## src/rtl/cpu_pkg.sv

```systemverilog
// Shared CPU definitions: sequencer states, opcodes and ALU select codes.
// Used by the control sequencer and by the datapath ALU.
package cpu_pkg;

   typedef enum logic [2:0] {
      T0, T1, T2, T3, T4, T5, T6, HALT
   } state_t;

   localparam logic [4:0] OP_ADD = 5'b00011;
   localparam logic [4:0] OP_SUB = 5'b00100;
   localparam logic [4:0] OP_AND = 5'b00101;
   localparam logic [4:0] OP_OR  = 5'b00110;
   localparam logic [4:0] OP_SHR = 5'b00111;
   localparam logic [4:0] OP_SHL = 5'b01000;
   localparam logic [4:0] OP_MUL = 5'b01111;
   localparam logic [4:0] OP_DIV = 5'b10000;

   localparam logic [3:0] ALU_NONE = 4'b0000;
   localparam logic [3:0] ALU_ADD  = 4'b0001;
   localparam logic [3:0] ALU_SUB  = 4'b0010;
   localparam logic [3:0] ALU_AND  = 4'b0110;
   localparam logic [3:0] ALU_OR   = 4'b0111;
   localparam logic [3:0] ALU_SHR  = 4'b1000;
   localparam logic [3:0] ALU_SHL  = 4'b1001;
   localparam logic [3:0] ALU_MUL  = 4'b1010;
   localparam logic [3:0] ALU_DIV  = 4'b1011;

   function automatic logic is_alu_op(
      input logic [4:0] op
   );
      return op inside {OP_ADD, OP_SUB, OP_AND,
                        OP_OR, OP_SHR, OP_SHL};
   endfunction

   function automatic logic is_md_op(
      input logic [4:0] op
   );
      return (op == OP_MUL) || (op == OP_DIV);
   endfunction

   function automatic logic [3:0] alu_code(
      input logic [4:0] op
   );
      logic [3:0] code;
      code = ALU_NONE;
      unique case (op)
         OP_ADD:  code = ALU_ADD;
         OP_SUB:  code = ALU_SUB;
         OP_AND:  code = ALU_AND;
         OP_OR:   code = ALU_OR;
         OP_SHR:  code = ALU_SHR;
         OP_SHL:  code = ALU_SHL;
         OP_MUL:  code = ALU_MUL;
         OP_DIV:  code = ALU_DIV;
         default: code = ALU_NONE;
      endcase
      return code;
   endfunction

endpackage

```

## src/rtl/control_sequencer_if.sv

```systemverilog
// Sequencer <-> datapath bundle: IR/Stop in, control strobes out.
// master = sequencer side, slave = datapath side.
interface control_sequencer_if;

   logic [31:0] IR;
   logic        Stop;
   logic [15:0] Rin;
   logic [15:0] Rout;
   logic        PCin;
   logic        PCout;
   logic        IRin;
   logic        Yin;
   logic        Zin;
   logic        MARin;
   logic        MDRin;
   logic        MDRout;
   logic        HIin;
   logic        HIout;
   logic        LOin;
   logic        LOout;
   logic        IncPC;
   logic        Zhighout;
   logic        Zlowout;
   logic        Read;
   logic [3:0]  ALUselect;
   logic        Run;

   modport master (
      input  IR, Stop,
      output Rin, Rout, PCin, PCout, IRin,
      output Yin, Zin, MARin, MDRin, MDRout,
      output HIin, HIout, LOin, LOout, IncPC,
      output Zhighout, Zlowout, Read,
      output ALUselect, Run
   );

   modport slave (
      output IR, Stop,
      input  Rin, Rout, PCin, PCout, IRin,
      input  Yin, Zin, MARin, MDRin, MDRout,
      input  HIin, HIout, LOin, LOout, IncPC,
      input  Zhighout, Zlowout, Read,
      input  ALUselect, Run
   );

endinterface

```

## src/rtl/reg_decode.sv

```systemverilog
// 4-to-16 one-hot register select decoder with enable.
module reg_decode (
   input  logic        en,
   input  logic [3:0]  sel,
   output logic [15:0] onehot
);

   always_comb begin
      onehot = '0;
      if (en)
         onehot[sel] = 1'b1;
   end

endmodule

```

## src/rtl/control_sequencer.sv

```systemverilog
// Moore control sequencer: fetch T0-T2, execute T3-T6, HALT on Stop.
// Optional mul/div execution is built when MULDIV_EN is defined.
module control_sequencer (
   input logic                 clock,
   input logic                 clear,
   control_sequencer_if.master bus
);

   import cpu_pkg::*;

   state_t     state;
   state_t     next;
   logic [4:0] op;
   logic [3:0] ra;
   logic [3:0] rb;
   logic [3:0] rc;
   logic       alu_op;
   logic       md_op;
   logic       rin_en;
   logic [3:0] rin_sel;
   logic       rout_en;
   logic [3:0] rout_sel;
   logic       unused_ir;

   assign op        = bus.IR[31:27];
   assign ra        = bus.IR[26:23];
   assign rb        = bus.IR[22:19];
   assign rc        = bus.IR[18:15];
   assign unused_ir = ^bus.IR[14:0];
   assign alu_op    = is_alu_op(op);

`ifdef MULDIV_EN
   assign md_op = is_md_op(op);
`else
   assign md_op = 1'b0;
`endif

   always_ff @(posedge clock or posedge clear) begin
      if (clear)
         state <= T0;
      else
         state <= next;
   end

   // T2 branch reads the IR presented by the datapath
   always_comb begin
      next = state;
      unique case (state)
         T0: next = T1;
         T1: next = T2;
         T2: begin
            if (bus.Stop)
               next = HALT;
            else if (alu_op || md_op)
               next = T3;
            else
               next = T0;
         end
         T3:   next = T4;
         T4:   next = T5;
         T5:   next = md_op ? T6 : T0;
         T6:   next = T0;
         HALT: next = HALT;
         default: next = T0;
      endcase
   end

   always_comb begin
      rin_en        = 1'b0;
      rin_sel       = 4'd0;
      rout_en       = 1'b0;
      rout_sel      = 4'd0;
      bus.PCin      = 1'b0;
      bus.PCout     = 1'b0;
      bus.IRin      = 1'b0;
      bus.Yin       = 1'b0;
      bus.Zin       = 1'b0;
      bus.MARin     = 1'b0;
      bus.MDRin     = 1'b0;
      bus.MDRout    = 1'b0;
      bus.HIin      = 1'b0;
      bus.HIout     = 1'b0;
      bus.LOin      = 1'b0;
      bus.LOout     = 1'b0;
      bus.IncPC     = 1'b0;
      bus.Zhighout  = 1'b0;
      bus.Zlowout   = 1'b0;
      bus.Read      = 1'b0;
      bus.ALUselect = ALU_NONE;
      bus.Run       = 1'b1;
      unique case (state)
         T0: begin
            bus.PCout = 1'b1;
            bus.MARin = 1'b1;
            bus.IncPC = 1'b1;
            bus.Zin   = 1'b1;
         end
         T1: begin
            bus.Zlowout = 1'b1;
            bus.PCin    = 1'b1;
            bus.Read    = 1'b1;
            bus.MDRin   = 1'b1;
         end
         T2: begin
            bus.MDRout = 1'b1;
            bus.IRin   = 1'b1;
         end
         T3: begin
            rout_en  = 1'b1;
            rout_sel = md_op ? ra : rb;
            bus.Yin  = 1'b1;
         end
         T4: begin
            rout_en       = 1'b1;
            rout_sel      = md_op ? rb : rc;
            bus.Zin       = 1'b1;
            bus.ALUselect = alu_code(op);
         end
         T5: begin
            bus.Zlowout = 1'b1;
            if (md_op) begin
               bus.LOin = 1'b1;
            end else begin
               rin_en  = 1'b1;
               rin_sel = ra;
            end
         end
         T6: begin
            bus.Zhighout = 1'b1;
            bus.HIin     = 1'b1;
         end
         HALT: bus.Run = 1'b0;
         default: bus.Run = 1'b1;
      endcase
   end

   reg_decode u_rin (
      .en     (rin_en),
      .sel    (rin_sel),
      .onehot (bus.Rin)
   );

   reg_decode u_rout (
      .en     (rout_en),
      .sel    (rout_sel),
      .onehot (bus.Rout)
   );

endmodule

```

## src/flat_wrapper.sv

```systemverilog
// flat-port wrapper written by rule: the top's interface ports become plain ports
module control_sequencer_flat import cpu_pkg::*;
  (clock, clear, bus_IR, bus_Stop, bus_Rin, bus_Rout, bus_PCin, bus_PCout, bus_IRin, bus_Yin, bus_Zin, bus_MARin, bus_MDRin, bus_MDRout, bus_HIin, bus_HIout, bus_LOin, bus_LOout, bus_IncPC, bus_Zhighout, bus_Zlowout, bus_Read, bus_ALUselect, bus_Run);
  control_sequencer_if bus_i ();
  input logic clock;
  input logic clear;
  input wire logic [$bits(bus_i.IR)-1:0] bus_IR;
  input wire logic [$bits(bus_i.Stop)-1:0] bus_Stop;
  output wire logic [$bits(bus_i.Rin)-1:0] bus_Rin;
  output wire logic [$bits(bus_i.Rout)-1:0] bus_Rout;
  output wire logic [$bits(bus_i.PCin)-1:0] bus_PCin;
  output wire logic [$bits(bus_i.PCout)-1:0] bus_PCout;
  output wire logic [$bits(bus_i.IRin)-1:0] bus_IRin;
  output wire logic [$bits(bus_i.Yin)-1:0] bus_Yin;
  output wire logic [$bits(bus_i.Zin)-1:0] bus_Zin;
  output wire logic [$bits(bus_i.MARin)-1:0] bus_MARin;
  output wire logic [$bits(bus_i.MDRin)-1:0] bus_MDRin;
  output wire logic [$bits(bus_i.MDRout)-1:0] bus_MDRout;
  output wire logic [$bits(bus_i.HIin)-1:0] bus_HIin;
  output wire logic [$bits(bus_i.HIout)-1:0] bus_HIout;
  output wire logic [$bits(bus_i.LOin)-1:0] bus_LOin;
  output wire logic [$bits(bus_i.LOout)-1:0] bus_LOout;
  output wire logic [$bits(bus_i.IncPC)-1:0] bus_IncPC;
  output wire logic [$bits(bus_i.Zhighout)-1:0] bus_Zhighout;
  output wire logic [$bits(bus_i.Zlowout)-1:0] bus_Zlowout;
  output wire logic [$bits(bus_i.Read)-1:0] bus_Read;
  output wire logic [$bits(bus_i.ALUselect)-1:0] bus_ALUselect;
  output wire logic [$bits(bus_i.Run)-1:0] bus_Run;
  assign bus_i.IR = bus_IR;
  assign bus_i.Stop = bus_Stop;
  assign bus_Rin = bus_i.Rin;
  assign bus_Rout = bus_i.Rout;
  assign bus_PCin = bus_i.PCin;
  assign bus_PCout = bus_i.PCout;
  assign bus_IRin = bus_i.IRin;
  assign bus_Yin = bus_i.Yin;
  assign bus_Zin = bus_i.Zin;
  assign bus_MARin = bus_i.MARin;
  assign bus_MDRin = bus_i.MDRin;
  assign bus_MDRout = bus_i.MDRout;
  assign bus_HIin = bus_i.HIin;
  assign bus_HIout = bus_i.HIout;
  assign bus_LOin = bus_i.LOin;
  assign bus_LOout = bus_i.LOout;
  assign bus_IncPC = bus_i.IncPC;
  assign bus_Zhighout = bus_i.Zhighout;
  assign bus_Zlowout = bus_i.Zlowout;
  assign bus_Read = bus_i.Read;
  assign bus_ALUselect = bus_i.ALUselect;
  assign bus_Run = bus_i.Run;
  control_sequencer u_core (.clock(clock), .clear(clear), .bus(bus_i));
endmodule
```

## config.mk

```make
export PLATFORM = asap7
export DESIGN_NAME = control_sequencer_flat
export DESIGN_NICKNAME = d
export VERILOG_FILES = /design/src/rtl/cpu_pkg.sv /design/src/rtl/control_sequencer_if.sv /design/src/rtl/reg_decode.sv /design/src/rtl/control_sequencer.sv /design/src/flat_wrapper.sv
export SDC_FILE = /design/constraint.sdc
export NUM_CORES = 1
export LEC_CHECK = 0
export BUFFER_PORTS_ARGS = -buffer_cell BUFx4_ASAP7_75t_R
export CAP_MARGIN = 0
export CORE_ASPECT_RATIO = 0.75
export CORE_UTILIZATION = 30
export CORNER = TC
export DETAILED_ROUTE_END_ITERATION = 10
export HOLD_SLACK_MARGIN = 2.0
export PLACE_DENSITY = 0.66
export SLEW_MARGIN = 10
export SYNTH_ARGS = -nofsm -noshare
export SYNTH_HDL_FRONTEND = slang
export SYNTH_SLANG_ARGS = --single-unit
```

## constraint.sdc

```tcl
# times in ps, capacitances in fF
create_clock -name clock -period 460 [get_ports clock]
set_clock_uncertainty 5 [all_clocks]
set_input_delay 23 -clock clock [delete_from_list [all_inputs] [get_ports clock]]
set_output_delay 23 -clock clock [all_outputs]
set_load 2 [all_outputs]
```

==> metrics, run 1 <==
status=finished, final reports clean; maxcap violations=0; biggest regs=u_core.state (3); Hold WC Path Type=primary input to asynchronous set/reset pin; Netlist cell types=32; Core ar.=43.48 µm²; Clock power frac=0.070; top post-synthesis cells by area=AND3x1 (12%), AND3x2 (9.2%), DFFASRHQNx1 (8.5%), NOR2x1 (7.2%), BUFx2 (6.5%); sw frac=0.4803; Syn Area/Cell=0.1006 µm²; Vias=1450; Ant. Diodes=0; starting density of the core=0.3078; M2 wire length=150 µm; CTS tree=built; Setup CP Type=flop to output port; Worst VDD drop=2.564 mV; r2r startpoint=u_core.state[2]$_DFF_PP0_; CTS Buffer Depth=2; Leak=22.55 nW; Die Wd=9.712 µm; TritonCTS Buffers=3; CP endpoint kind=output port; worst-path fanout max=12; root buffer cell=BUFx2; worst-margin pin slew=119.8 ps; Tcrit/Tclk final=0.7758; vias in the first global route=1380; Critical Path Source Type=flop; most common cell in the netlist=AND3x1; post-place instance area=20.11 µm²; nets=230; Mapped Cells=133; Top FF cell, synth=DFFASRHQNx1; share of the yosys chip area belonging to registers=0.08497; DRT iter0 DRCs=11; drc violations=0; ys async rst share=1.000; Slew Viols, Final=0; placed cells=231; Setup TNS=0 ps; PD cells=8716 mW/mm²; pin count of the biggest net entering global routing=13; Final Non-Filler Cells=236; largest area contributor in the netlist=AND3x1; Seq pwr share=0.156; drt wl/cell=1.602 µm; Pint=92.70 µW; Synth top cells by count=AND3x1 (19), INVx1 (17), AND3x2 (12), BUFx2 (12), NOR2x1 (11); Total Routing Usage GR=0.06083; DIE HEIGHT=7.784 µm; num rows=21; gpl congestion=0.4940; switching power=85.68 µW; max FFs per register=3; global-route wire length before repair=611 µm; total power=178.4 µW; mapped cell area=13.38 µm²; Hold Fails Final Rpt=0; M3 wire length=156 µm; DP Wirelength=328 µm; Yosys top cell area share=0.1242; Synth warnings=1; flops & latches, synth=3; crit path from=u_core.state[2]$_DFF_PP0_; CP arrival=329 ps; share of layout cells above drive strength 1=0.5361; DR pass1 iterations=3; Ports=88; P&R area growth vs syn=52.95%; vias per cell=6.144; GRT overflow=0; Worst Reg-to-Reg Cells=3; Die ar.=75.60 µm²; critical path required time=432 ps; DRT Wirelength=378 µm; worst skew pair latency=34 ps; cell area after layout=20.47 µm²; RSZ-0062 raised after global routing=false; Comb pwr share=0.774; Clock transition at path regs=9 ps; antenna-violating nets left=0; CTS Sinks=3; M4 WL post-DR=45 µm; final setup violating endpoints=0; H-tree levels=1; Reg with most FFs=u_core.state; fmax=2.802 GHz; port bufs=69; fin crit period=356.9 ps; Slew HR=0.6258
critical path, cell delays in order, from the launching register on:
cell and delay, ps:
DFFASRHQNx1 90, INVx1 51, OR4x1 57, OA211x2 48, AND3x2 20, BUFx4 26
metal layers:
layer / part of all wire / track usage
M7: 0 / 0
M6: 0 / 0
M5: 0.066 / 0.02169
M4: 0.12 / 0.02787
M3: 0.41 / 0.1053
M2: 0.40 / 0.1432
final timing paths:
check	to	slack (ps)
worst max-delay path	bus_Rout[6]	103
worst min register to register	u_core.state[1]$_DFF_PP0_	99
max in group asynchronous	u_core.state[0]$_DFF_PP0_	426
worst min-delay path	u_core.state[1]$_DFF_PP0_	9
worst max register to register	u_core.state[1]$_DFF_PP0_	221
min in group clock	u_core.state[2]$_DFF_PP0_	35
area by class of cell:
type / count / area (µm²)
clock buffers: 4 / 0.2916
fillers: 249 / 23.01
inverters: 20 / 1.064
multi-input cells: 91 / 9.375
flip-flops and latches: 3 / 1.137
well taps: 42 / 1.225
tie cells: 6 / 0.2624
repair buffers: 70 / 7.115
cell usage in the layout (no fill, tap or decap):
cell	count
OR4x1	2
INVx1	17
AO221x1	4
XOR2x2	1
TIEHIx1	3
OA31x2	1
NAND2x1	4
INVx3	1
INVx5	1
AND3x2	12
DFFASRHQNx1	3
OR3x1	6
NAND2x2	1
AOI22x1	3
AND5x1	2
AO32x1	2
BUFx4	69
NOR2x1	11
AND3x1	19
AND2x4	1
BUFx2	5
OA21x2	2
INVx8	1
OA211x2	2
TIELOx1	3
AO21x1	2
XNOR2x2	1
OR2x2	2
AND2x2	4
AND4x1	8
AOI211x1	1
kinds of logic (layout without fill, tap and decap cells):
logic type,count (synthesis),count (layout),share of synthesized area
buf+inv,37,94,0.2081
compound gates,17,17,0.1688
other cells,2,6,0.006536
simple gates,72,72,0.5076
flops,3,3,0.08497
xor+xnor,2,2,0.02397
metrics by stage:
step,setup slack (ps),utilization,hold WS [ps]
detailed placement,140.0,0.4624,29.35
global route,89.66,0.4708,8.879
finish,103.1,0.4708,9.362
global placement,143.1,0.4624,28.94
floorplan,206.8,-,3.536
CTS,102.3,0.4708,8.803
timing repair:
action	CTS	global route
setup buffers	0	0
gates resized for setup	0	0
hold endpoints to repair	3	0
hold buffers	1	0
power groups by stage:
| stage | logic, mW | clock network [mW] | registers [mW] |
|---|---|---|---|
| finish | 0.138 | 0.0125 | 0.0278 |
| global route | 0.144 | 0.0134 | 0.0286 |
| CTS | 0.139 | 0.0128 | 0.0276 |
| detailed placement | 0.139 | 0 | 0.0278 |
| global placement | 0.138 | 0 | 0.0275 |
| floorplan | 0.121 | 0 | 0.0160 |
(Power assumes the default switching activity.)
==> run 2: changes to the inputs <==
- clock period: 460 -> 360 ps (I/O delays scaled with it)
==> run 2 against run 1 <==
  * Sequential share of layout area is essentially flat
  * Combinational power up 34%
  * First-iteration DRC count up 150%
  * Sequential power up 12%
  * Cell area grew 0.85%
  * Global-route usage barely moved
  * Non-clock buffer count rose by 2
  * Clock power grew 29%
  * Worst hold slack got worse by 4.9 ps
  * Wire length rose by 0.26%
  * Utilization up 0.40 points
  * Sequential cell count did not move
  * Critical endpoint is now bus_Rout[13]
  * Largest cell class unchanged
==> metrics, run 2 (synthesized netlist as in run 1, its figures left out) <==
Total Routing Usage GR=0.06110 (+0.0002731); Core ar.=43.48 µm² (unchanged); starting density of the core=0.3078 (unchanged); PD cells=11250 mW/mm² (+29%); num rows=21 (unchanged); Crit path max-delay family=flip-flops; Final Non-Filler Cells=238 (+0.85%); Critical Path Source Type=flop; nets=232 (+0.87%); CP endpoint kind=output port; Die ar.=75.60 µm² (unchanged); Worst VDD drop=3.064 mV (+20%); maxcap violations=0 (unchanged); Slew HR=0.6561 (+0.03028); biggest regs=u_core.state (3); DP Wirelength=329.1 µm (+0.34%); Ports=88 (unchanged); M4 WL post-DR=46 µm (+2.2%); Hold Fails Final Rpt=0 (unchanged); DRT iter0 DRCs=27 (+16); Setup CP Type=flop to output port; CTS Sinks=3 (unchanged); Slew Viols, Final=0 (unchanged); worst-path cell chain=INVx8 > AND3x1 > AO32x1 > AND3x2 > BUFx4; gpl congestion=0.4975 (+0.71%); pin count of the biggest net entering global routing=11 (-2); Clock transition at path regs=9 ps (about the same); max FFs per register=3 (unchanged); GRT overflow=0 (unchanged); Ant. Diodes=0 (unchanged); worst-margin pin slew=110.1 ps (-9.689 ps); H-tree levels=1 (unchanged); commonest non-fill, non-tap cell in the layout=BUFx4; Post-CTS Setup Bufs=0 (unchanged); fmax=2.909 GHz; worst-path fanout max=8 (-4); M2 wire length=154 µm (+2.7%); Reg with most FFs=u_core.state; Leak=22.78 nW (+0.99%); Vias=1444 (-0.41%); vias in the first global route=1375 (-0.36%); Die Wd=9.712 µm (unchanged); Tcrit/Tclk final=0.9548; critical path required time=337 ps (-95 ps); DR pass1 iterations=3 (unchanged); M3 wire length=152 µm (-2.6%); slowest cell delay on critical path=101 ps (+11 ps); antenna-violating nets left=0 (unchanged); status=finished, final reports clean; fillers=253 (+1.6%); DIE HEIGHT=7.784 µm (unchanged); port bufs=69 (unchanged); Setup TNS=0 ps (unchanged); TritonCTS Buffers=3 (unchanged); most frequent cells in the layout=BUFx4 (69), AND3x1 (19), INVx1 (17); vias per cell=6.067 (-1.3%); CTS Buffer Depth=2 (unchanged); CP max-delay cell=DFFASRHQNx1; share of layout cells above drive strength 1=0.5408 (+0.004734); worst skew pair latency=34 ps (about the same); RSZ-0062 raised after global routing=false; fin crit period=343.7 ps; drc violations=0 (unchanged); drt wl/cell=1.592 µm (-0.58%); CTS tree=built; root buffer cell=BUFx2; final setup violating endpoints=0 (unchanged); global-route wire length before repair=615 µm (+0.65%); P&R area growth vs syn=54.25%; CP arrival=321 ps (-8 ps); Hold WC Path Type=primary input to asynchronous set/reset pin; placed cells=233 (+0.87%); DRT Wirelength=379 µm (+0.26%); worst path bufs/invs=2 (unchanged)
## run 2: cell count changes in the layout (fill, tap and decap cells not counted), sizes merged
cell,previous run,this run
BUF,74,76
## run 2: layout make-up
cell class,count,area [µm²],share of cell area
Tie cell,6,0.2624,0.01271
Multi-Input combinational cell,91,9.375,0.4541
Inverter,20,1.064,0.05155
Tap cell,42,1.225,0.05932
Timing Repair Buffer,72,7.290,0.3531
Clock buffer,4,0.2916,0.01412
Sequential cell,3,1.137,0.05508
## run 2: worst paths after layout
| path | from | endpoint | slack (ps) | depth (start not counted) |
|---|---|---|---|---|
| worst max-delay path | u_core.state[0]$_DFF_PP0_ | bus_Rout[13] | 16 | 5 |
| worst min-delay path | clear | u_core.state[0]$_DFF_PP0_ | 4 | 3 |
| worst max register to register | u_core.state[0]$_DFF_PP0_ | u_core.state[2]$_DFF_PP0_ | 149 | 4 |
| worst min register to register | u_core.state[2]$_DFF_PP0_ | u_core.state[1]$_DFF_PP0_ | 96 | 2 |
| max in group asynchronous | clear | u_core.state[1]$_DFF_PP0_ | 332 | 3 |
| min in group clock | bus_Stop | u_core.state[2]$_DFF_PP0_ | 27 | 3 |
## run 2: repair_timing
item                                   CTS  global route
hold buffers                             1             0
gates resized for setup                  0             0
setup endpoints to repair                0             0
endpoints found under the hold margin    3             0
## run 2: metrics by stage
step           area, µm²  setup WS, ps    util  power, mW  hold WS [ps]
5_1_grt            20.65         3.978  0.4748     0.2429         3.415
6_report           20.65         16.26  0.4748     0.2322         4.458
3_3_place_gp       20.28         57.52  0.4665     0.2155         24.93
4_1_cts            20.65         16.17  0.4748     0.2342         4.780
2_1_floorplan      13.56         111.8       -     0.1746        -1.464
3_5_place_dp       20.28         55.15  0.4665     0.2173         25.06
## run 2: where the power goes
| group | switching [mW] | internal (mW) | total, mW |
|---|---|---|---|
| Sequential | 0.0142 | 0.0170 | 0.0312 |
| Clock | 0.00507 | 0.0110 | 0.0161 |
| Combinational | 0.0909 | 0.0940 | 0.185 |
## run 2: worst register-to-register path: cells and delay by family, from the launching register on
kind	cells	stage delay, ps
and+or+nand+nor	2	60
DFF	1	101
buffers and inverters	1	15
AOI/OAI and AO/OA	1	24
## run 2: routing by layer
metal	share of wire	track usage
M2	0.41	0.1417
M3	0.40	0.1035
M4	0.12	0.03260
M5	0.069	0.02227
M6	0	0
M7	0	0
==> run 3: changes to the inputs <==
- ABC_AREA: unset -> 1
- CELL_PAD_IN_SITES_DETAIL_PLACEMENT: unset -> 1
- CELL_PAD_IN_SITES_GLOBAL_PLACEMENT: unset -> 1
- CORE_UTILIZATION: 30 -> 24
- PLACE_DENSITY: 0.66 -> 0.8
- clock period: 360 -> 304 ps (I/O delays scaled with it)
==> run 3 against run 2 <==
  * Global-route usage is 0.61 points lower
  * Non-clock buffer count is 12 higher
  * Setup slack worse by 8.9 ps
==> metrics, run 3 <==
pin count of the biggest net entering global routing=17 (+6); Top FF cell, synth=DFFASRHQNx1; num rows=23 (+9.5%); Die Wd=10.42 µm (+7.3%); worst hold slack=11.45 ps (+6.990 ps); max FFs per register=3 (unchanged); Leak=25.45 nW (+12%); RSZ-0062 raised after global routing=true; Comb pwr share=0.858 (+0.062); maxcap violations=0 (unchanged); worst-margin pin slew=55.55 ps (-54.52 ps); flops & latches, synth=3 (unchanged); CTS Buffer Depth=2 (unchanged); Synth warnings=1 (unchanged); Slew HR=0.8264 (+0.1704); sw frac=0.4914 (+0.01700); CTS Sinks=3 (unchanged); ys async rst share=1.000 (unchanged); share of the yosys chip area belonging to registers=0.08904 (+0.004074); Netlist cell types=25 (-22%); Critical Path Source Type=flop; GRT overflow=0 (unchanged); most frequent cells in the layout=BUFx4 (53), NOR2x1 (23), AND5x1 (16), BUFx4f (16); Ports=88 (unchanged); drc violations=0 (unchanged); Setup CP Type=flop to output port; starting density of the core=0.2457 (-0.06211); Final Core Density=0.4421 (-0.03277); Core ar.=51.98 µm² (+20%); Ant. Diodes=0 (unchanged); DR pass1 iterations=2 (-1); critical path required time=284 ps (-53 ps); Pint=158.6 µW (+30%); antenna-violating nets left=0 (unchanged); share of layout cells above drive strength 1=0.5263 (-0.01450); gpl congestion=0.5078 (+2.1%); Hold WC Path Type=primary input to flop; biggest regs=u_core.state (3); vias in the first global route=1389 (+1.0%); Mapped Cells=129 (-3.0%); Vias=1472 (+1.9%); fillers=390 (+54%); Slew Viols, Final=0 (unchanged); CP arrival=276 ps (-44 ps); CP endpoint kind=output port; Clock transition at path regs=9 ps (about the same); most common cell in the netlist=NOR2x1; Total Routing Usage GR=0.05496 (-0.006139); PD cells=13580 mW/mm² (+21%); switching power=153.3 µW (+39%); final worst-path setup slack=7.397 ps (-8.862 ps); CTS tree=built; Syn Area/Cell=0.09901 µm² (-1.6%); DP Wirelength=347.7 µm (+5.7%); Yosys top cell area share=0.1644 (+0.04020); final setup violating endpoints=0 (unchanged); Worst VDD drop=3.586 mV (+17%); worst skew pair latency=34 ps (about the same); vias per cell=5.773 (-4.9%); P&R area growth vs syn=79.91%; cell area after layout=22.98 µm² (+11%); nets=245 (+5.6%); DIE HEIGHT=8.317 µm (+6.8%); placed cells=241 (+3.4%); worst-path fanout max=4 (-4); fmax=3.372 GHz; Final Non-Filler Cells=255 (+7.1%); total power=312.0 µW (+34%); DRT Wirelength=410 µm (+8.2%); Die ar.=86.69 µm² (+15%); root buffer cell=BUFx2; TritonCTS Buffers=3 (unchanged); Hold Fails Final Rpt=0 (unchanged); mapped cell area=12.77 µm² (-4.6%); H-tree levels=1 (unchanged); top post-synthesis cells by area=NOR2x1 (16%), AND5x1 (15%), NAND2x1 (12%), DFFASRHQNx1 (8.9%), AND3x1 (6.8%); fin crit period=296.6 ps; Tcrit/Tclk final=0.9757; commonest non-fill, non-tap cell in the layout=BUFx4; DRT iter0 DRCs=12 (-56%); Seq pwr share=0.081 (-0.053); status=finished, final reports clean; Setup TNS=0 ps (unchanged); largest area contributor in the netlist=NOR2x1; Clock power frac=0.061 (-0.008); port bufs=69 (unchanged); post-place instance area=20.82 µm² (+2.7%); global-route wire length before repair=637 µm (+3.6%); Reg with most FFs=u_core.state; drt wl/cell=1.608 µm (+0.97%); Synth top cells by count=NOR2x1 (24), NAND2x1 (17), AND5x1 (16); pre-CTS setup slack=28.82 ps (-26.33 ps)
[run 3: cell types whose count changed after synthesis, moves of 3 or more]
cell | before | now
AOI21x1 | 0 | 7
NOR2x1 | 11 | 24
NAND2x1 | 4 | 17
OAI21x1 | 0 | 5
OR3x1 | 6 | 2
AND3x2 | 12 | 0
AND3x1 | 19 | 10
AO221x1 | 4 | 1
BUFx6f | 4 | 1
INVx1 | 17 | 13
AND4x1 | 8 | 0
AND5x1 | 2 | 16
AND2x2 | 4 | 1
[run 3: path summary, 6_finish.rpt]
path	cells after the start	from	endpoint	slack, ps
setup / recovery	8	u_core.state[1]$_DFF_PP0_	bus_Rout[2]	7
hold / removal	2	bus_Stop	u_core.state[2]$_DFF_PP0_	11
setup reg to reg	5	u_core.state[1]$_DFF_PP0_	u_core.state[0]$_DFF_PP0_	71
hold reg to reg	3	u_core.state[2]$_DFF_PP0_	u_core.state[1]$_DFF_PP0_	83
max in group asynchronous	4	clear	u_core.state[0]$_DFF_PP0_	260
min in group asynchronous	4	clear	u_core.state[1]$_DFF_PP0_	19
[run 3: layout make-up]
class / instances / area (µm²) / share of cell area
tie: 6 / 0.2624 / 0.01142
tap: 46 / 1.341 / 0.05838
sequential: 3 / 1.137 / 0.04949
multi-input combinational: 94 / 10.26 / 0.4467
inverter: 18 / 0.9477 / 0.04124
timing repair buffer: 84 / 8.733 / 0.3801
clock buffer: 4 / 0.2916 / 0.01269
[run 3: timing repair]
item / 4_1_cts / 5_1_grt
hold buffers: 2 / 0
endpoints found under the hold margin: 3 / 0
setup endpoints to repair: 15 / 32
setup buffers: 3 / 5
resized for setup: 4 / 24
cloned: 0 / 0
pin swaps: 5 / 13
[run 3: kinds of logic after synthesis]
group                  share of synthesized area
DFF                                      0.08904
buffers and inverters                     0.1473
other                                   0.006849
AOI/OAI and AO/OA                         0.1587
and+or+nand+nor                           0.5982
[run 3: metal layers]
metal	wire length, µm	global-route usage
M2	164	0.1237
M3	182	0.1014
M4	35	0.02226
M5	27	0.02060
M6	0	0
M7	0	0
[run 3: critical path: stages (launching register included)]
cell and delay [ps]:
DFFASRHQNx1 74, NOR2x2 28, NAND2x2 20, INVx4 10
AOI22x1 30, INVx3 18, NAND2x2 22, NOR2x1 15
BUFx4f 22
[run 3: power groups by stage]
stage / registers, mW / logic, mW / clock network (mW)
floorplan: 0.0289 / 0.155 / 0
global placement: 0.0250 / 0.232 / 0
detailed placement: 0.0251 / 0.234 / 0
CTS: 0.0255 / 0.246 / 0.0193
global route: 0.0257 / 0.279 / 0.0203
finish: 0.0253 / 0.268 / 0.0190
